**src/rtl/fft_peak_finder.sv**
```systemverilog
// fft_peak_finder
//
// Streaming post-processor for the FFT2048 output stream. For every
// N-point complex frame it computes the per-bin power re^2 + im^2. It
// reports the peak bin index, the peak power and the total frame energy
// once per frame. The datapath is fully pipelined and never stalls, so a
// new frame may start on the cycle after the previous frame's last sample.
//
// Configuration macro:
//   FFT_PEAK_BITREV_EN - when defined, the FFT is assumed to emit bins in
//                        bit-reversed order. peak_idx then reports the
//                        natural-order bin, which is the bit-reverse of
//                        the arrival index. Power and energy are unaffected.
//
// Ports:
//   clk          - single clock, rising edge
//   rst          - asynchronous active-high reset
//   in_valid     - sample strobe (FFT out_valid)
//   in_re/in_im  - signed real/imaginary sample (IN_W bits)
//   out_valid    - one-cycle pulse when a frame result is ready
//   peak_idx     - bin index of the maximum power (LOG2N bits)
//   peak_pow     - maximum power (2*IN_W bits, unsigned)
//   frame_energy - sum of all N powers (2*IN_W+LOG2N bits, unsigned)

module fft_peak_finder #(
    parameter int N     = 2048,
    parameter int LOG2N = 11,
    parameter int IN_W  = 26
) (
    input  logic                      clk,
    input  logic                      rst,
    input  logic                      in_valid,
    input  logic signed [IN_W-1:0]    in_re,
    input  logic signed [IN_W-1:0]    in_im,
    output logic                      out_valid,
    output logic [LOG2N-1:0]          peak_idx,
    output logic [2*IN_W-1:0]         peak_pow,
    output logic [2*IN_W+LOG2N-1:0]   frame_energy
);

    localparam int SQ_W  = 2*IN_W-1;
    localparam int POW_W = 2*IN_W;
    localparam int EN_W  = 2*IN_W+LOG2N;

    // Arrival counter
    logic [LOG2N-1:0] cnt_q;

    // Stage 1: squares plus tags
    logic             s1Valid_q;
    logic             s1First_q;
    logic             s1Last_q;
    logic [LOG2N-1:0] s1Idx_q;
    logic [SQ_W-1:0]  s1Re2_q;
    logic [SQ_W-1:0]  s1Im2_q;

    // Stage 2: power plus tags
    logic             s2Valid_q;
    logic             s2First_q;
    logic             s2Last_q;
    logic [LOG2N-1:0] s2Idx_q;
    logic [POW_W-1:0] s2Pow_q;

    // Stage 3: running frame state
    logic [POW_W-1:0] maxPow_q, maxPow_d;
    logic [LOG2N-1:0] maxIdx_q, maxIdx_d;
    logic [EN_W-1:0]  energy_q, energy_d;
    logic             s3Last_q;

    // Magnitudes, zero-extended so the squares come out at full width.
    // -2^(IN_W-1) negates to itself, but read as unsigned that is the
    // correct magnitude 2^(IN_W-1).
    logic [IN_W-1:0]  magRe, magIm;
    logic [SQ_W-1:0]  magReExt, magImExt;
    logic [SQ_W-1:0]  re2, im2;
    logic [LOG2N-1:0] reportIdx;

    // Squares are taken on magnitudes. This keeps them unsigned and
    // exactly SQ_W bits wide, because (2^(IN_W-1))^2 = 2^(2*IN_W-2) fits.
    always_comb begin
        magRe    = in_re[IN_W-1] ? -in_re : in_re;
        magIm    = in_im[IN_W-1] ? -in_im : in_im;
        magReExt = {{(IN_W-1){1'b0}}, magRe};
        magImExt = {{(IN_W-1){1'b0}}, magIm};
        re2      = magReExt * magReExt;
        im2      = magImExt * magImExt;
    end

    // Index reported for a sample. In bit-reversed builds the conversion
    // is done once here, so the tie-break still follows arrival order.
`ifdef FFT_PEAK_BITREV_EN
    always_comb begin
        reportIdx = '0;
        for (int b = 0; b < LOG2N; b++) begin
            reportIdx[b] = cnt_q[LOG2N-1-b];
        end
    end
`else
    always_comb begin
        reportIdx = cnt_q;
    end
`endif

    // Counter and stage 1. The counter only moves on accepted samples.
    // The first/last tags are derived here and then travel with the data.
    always_ff @(posedge clk or posedge rst) begin
        if (rst) begin
            cnt_q     <= '0;
            s1Valid_q <= 1'b0;
            s1First_q <= 1'b0;
            s1Last_q  <= 1'b0;
            s1Idx_q   <= '0;
            s1Re2_q   <= '0;
            s1Im2_q   <= '0;
        end else begin
            s1Valid_q <= in_valid;
            if (in_valid) begin
                cnt_q     <= cnt_q + LOG2N'(1);
                s1First_q <= (cnt_q == '0);
                s1Last_q  <= (cnt_q == LOG2N'(N-1));
                s1Idx_q   <= reportIdx;
                s1Re2_q   <= re2;
                s1Im2_q   <= im2;
            end
        end
    end

    // Stage 2: power sum. The extra MSB absorbs the carry.
    always_ff @(posedge clk or posedge rst) begin
        if (rst) begin
            s2Valid_q <= 1'b0;
            s2First_q <= 1'b0;
            s2Last_q  <= 1'b0;
            s2Idx_q   <= '0;
            s2Pow_q   <= '0;
        end else begin
            s2Valid_q <= s1Valid_q;
            if (s1Valid_q) begin
                s2First_q <= s1First_q;
                s2Last_q  <= s1Last_q;
                s2Idx_q   <= s1Idx_q;
                s2Pow_q   <= {1'b0, s1Re2_q} + {1'b0, s1Im2_q};
            end
        end
    end

    // Stage 3 next-state logic. A first-tagged sample restarts the frame
    // without comparing against the old one. Otherwise only a strictly
    // greater power wins, so ties keep the earliest-arriving bin.
    always_comb begin
        maxPow_d = maxPow_q;
        maxIdx_d = maxIdx_q;
        energy_d = energy_q;
        if (s2Valid_q) begin
            if (s2First_q) begin
                maxPow_d = s2Pow_q;
                maxIdx_d = s2Idx_q;
                energy_d = {{LOG2N{1'b0}}, s2Pow_q};
            end else begin
                if (s2Pow_q > maxPow_q) begin
                    maxPow_d = s2Pow_q;
                    maxIdx_d = s2Idx_q;
                end
                energy_d = energy_q + {{LOG2N{1'b0}}, s2Pow_q};
            end
        end
    end

    // Stage 3 registers. The last-tag is delayed one cycle so the output
    // copy happens from settled running state. A following frame may
    // overwrite the running state on that same edge without affecting
    // the copied results.
    always_ff @(posedge clk or posedge rst) begin
        if (rst) begin
            maxPow_q <= '0;
            maxIdx_q <= '0;
            energy_q <= '0;
            s3Last_q <= 1'b0;
        end else begin
            maxPow_q <= maxPow_d;
            maxIdx_q <= maxIdx_d;
            energy_q <= energy_d;
            s3Last_q <= s2Valid_q & s2Last_q;
        end
    end

    // Output registers. They hold their value between pulses.
    always_ff @(posedge clk or posedge rst) begin
        if (rst) begin
            out_valid    <= 1'b0;
            peak_idx     <= '0;
            peak_pow     <= '0;
            frame_energy <= '0;
        end else begin
            out_valid <= s3Last_q;
            if (s3Last_q) begin
                peak_idx     <= maxIdx_q;
                peak_pow     <= maxPow_q;
                frame_energy <= energy_q;
            end
        end
    end

endmodule

```
**config.mk**
```make
export PLATFORM = ihp-sg13g2
export DESIGN_NAME = fft_peak_finder
export DESIGN_NICKNAME = d
export VERILOG_FILES = /design/src/rtl/fft_peak_finder.sv
export SDC_FILE = /design/constraint.sdc
export NUM_CORES = 2
export LEC_CHECK = 0
export BUFFER_PORTS_ARGS = -buffer_cell sg13g2_buf_2
export CORE_MARGIN = 25
export CORE_UTILIZATION = 62
export DETAILED_ROUTE_END_ITERATION = 16
export HOLD_SLACK_MARGIN = 0.05
export PLACE_DENSITY_LB_ADDON = 0.08
export SLEW_MARGIN = 20
export SYNTH_ARGS = -nofsm -noshare
export SYNTH_HDL_FRONTEND = slang
export SYNTH_SLANG_ARGS = --single-unit
```
**constraint.sdc**
```tcl
create_clock -name clk -period 24.2 [get_ports clk]
set_input_delay 4.84 -clock clk [delete_from_list [all_inputs] [get_ports clk]]
set_output_delay 4.84 -clock clk [all_outputs]
set_load 0.005 [all_outputs]
```
==> results.ini <==
[global_routing]
track_usage_pct=19.4
grt_overflow=0
grt_pass1_wl_mm=805
antenna_found_initial=0
grt_max_degree=9
grt_pass1_vias=107000

[placement]
port-buffer-count=181
place_area_sq_mm=0.170
gp_congestion=0.729
hpwl_mm=473

[sta]
setup_tns_ns=0
tightest_slew_ns=1.44
fin_skew_ns=0.0104
drv_slew=0
max_freq_mhz=80.9
finalHoldViolCount=0
fin_crit_sh_pct=51.1
relSlewSlack_pct=42.6
setup_viol=0
rsz0062_at_grt=no
fin_crit_ns=12.37
drv_fanout=0
holdWs_ns=0.279

[worst_setup_path]
crit_slowest_cell=xnor2_1
cp-start-kind=primary input
cpLargestDelayFamily=simple AND/OR/NAND/NOR gates
cp_slowest_stage_delay_ns=0.77
crit_buf_inv=3
crit_type=primary input to register
worst-path-max-fanout=8
worstPathRequired_ns=24.37
critical_path.most_common_cell=xor2_1
arrival_ns=12.53
cp-end-kind=register

[route]
wl_mm=559
drt_iter0_markers=13600
ant_nets=0
vias_per_cell=7.73
num_vias=117000
drt-metal2-wl_mm=209
wl_metal3_mm=252
detail_route.wl_per_cell_um=37.0
dr.pass1.iters=6
wl_metal4_mm=72.4
drc=0
highest_layer=Metal5

[die]
fp.dieH_um=594
initial_core_util_pct=62.4
dieArea_sq_mm=0.352
fp.dieW_um=594
taps=0
ios=182
rows=143
core_area_sq_mm=0.293

[clock_tree]
clk_pin_slew_worst_paths_ns=0.03
clkSinkCount=445
hold_buffers=0
cts_setup_buffers=0
cts_tree=built
ctsHtreeMaxLevel=3
cts_resized=0
cts.path.max_buffers=3
cts_root_buffer=buf_16
clock_latency_ns=0.29
numCtsBuffers=65

[layout]
antenna_cells=0
final_common_cell=o21ai_1
area_delta_synth_final_pct=-5.58
fin_nets=15200
layout_common_cells=1573 x o21ai_1, 1536 x nor2_1, 1480 x nand2_1, 1480 x xnor2_1, 1254 x a21oi_1
final_area_sq_mm=0.173
layout-drive-gt1-share_pct=2.02

[status]
outcome=finished, final reports clean

[synthesis]
synth-main-ff-cell=dfrbpq_1
synth_fp_nets=16500
ys_types=39
yosysSeqAreaShare_pct=11.9
synth_seq_cells=445
synth_area_sq_mm=0.183
ys_warn_count=1
syn_inst=16400
syn_avg_cell_area_sq_um=11.2

[run]
drv_cap=0

[hold_path]
hold_class=register to register

worst paths after layout:
path,start,endpoint,slack [ns],cells after the start
min in group asynchronous,rst,peak_idx[2],4.91,2
setup reg to reg,s2Pow_q[2],energy_q[62],18.64,29
max in group asynchronous,rst,peak_pow[11],17.89,8
setup / recovery,in_im[8],s1Im2_q[39],11.83,30
hold reg to reg,s2Last_q,s3Last_q,0.28,1
hold / removal,s2Last_q,s3Last_q,0.28,1
metal layers:
layer   vias to the layer above  global-route usage, %
Metal1                    53000                      -
Metal3                     9609                   32.9
Metal2                    52800                   39.5
Metal5                        -                   2.44
Metal4                     1476                   3.57
cell usage after synthesis, drive strengths merged, types with 67 or more instances:
cell type	n	share of area, %
nand3b	67	0.46
nand4	223	1.3
mux2	591	5.9
dfrbpq	445	12
buf	2646	13
inv	364	1.1
nor4	189	1.2
nand2b	335	1.7
nor3	460	2.3
and2	383	1.9
nor2b	207	1.0
o21ai	1573	7.8
a21oi	1269	6.3
nand3	543	2.7
xor2	517	4.1
a22oi	461	2.7
xnor2	1480	12
and3	144	1.0
or2	267	1.3
nor2	1545	6.1
nand2	1482	5.9
and4	96	0.76
or3	121	0.84
a21o	497	3.4
a221oi	436	3.5
state kept, by name, summed over array words and instances (netlist names):
| signal | cells |
|---|---|
| peak_idx | 11 |
| maxPow_q | 52 |
| maxIdx_q | 11 |
| s1Re2_q | 50 |
| s2Last_q | 1 |
| s1Last_q | 1 |
| s3Last_q | 1 |
| peak_pow | 52 |
| cnt_q | 11 |
| s2Pow_q | 52 |
| s1Im2_q | 50 |
| s1Idx_q | 11 |
| s2First_q | 1 |
| energy_q | 63 |
| s1First_q | 1 |
| s1Valid_q | 1 |
| frame_energy | 63 |
| s2Idx_q | 11 |
| out_valid | 1 |
| s2Valid_q | 1 |
through the flow:
step,setup slack (ns),util (%),cells
2_1_floorplan,11.67,-,16400
3_3_place_gp,12.11,57.9,15100
3_5_place_dp,11.93,57.9,15100
4_1_cts,12.25,58.9,15100
5_1_grt,11.75,58.9,15100
6_report,11.83,58.9,15100
logic make-up (layout without fill, tap and decap cells):
group                     count (synthesis)  after routing  share of synthesized area (%)
DFF                                     445            445                           11.9
xor gates and xnor gates               1997           1997                           15.8
buffers and inverters                  3010           1731                           13.6
muxes                                   595            595                           5.94
and+or+nand+nor                        6113           6113                           29.0
AOI/OAI and AO/OA                      4236           4236                           23.8
worst reg2reg max path, delay by kind of cell, from the launching register on:
| family | cells | stage delay [ns] |
|---|---|---|
| AOI/OAI and AO/OA | 16 | 3.17 |
| and+or+nand+nor | 11 | 1.75 |
| DFF | 1 | 0.21 |
| buffers and inverters | 1 | 0.16 |
| xor gates and xnor gates | 1 | 0.12 |
cell type report:
| cell class | instances | area (sq um) |
|---|---|---|
| timing repair buffer | 1301 | 9770 |
| sequential | 445 | 21800 |
| multi-input combinational | 12900 | 136000 |
| clock buffer | 66 | 2970 |
| fill | 17300 | 121000 |
| inverter | 364 | 1980 |
Power is not shown: default switching activity piles up to over one toggle a cycle in this logic, so the estimate is an artifact.
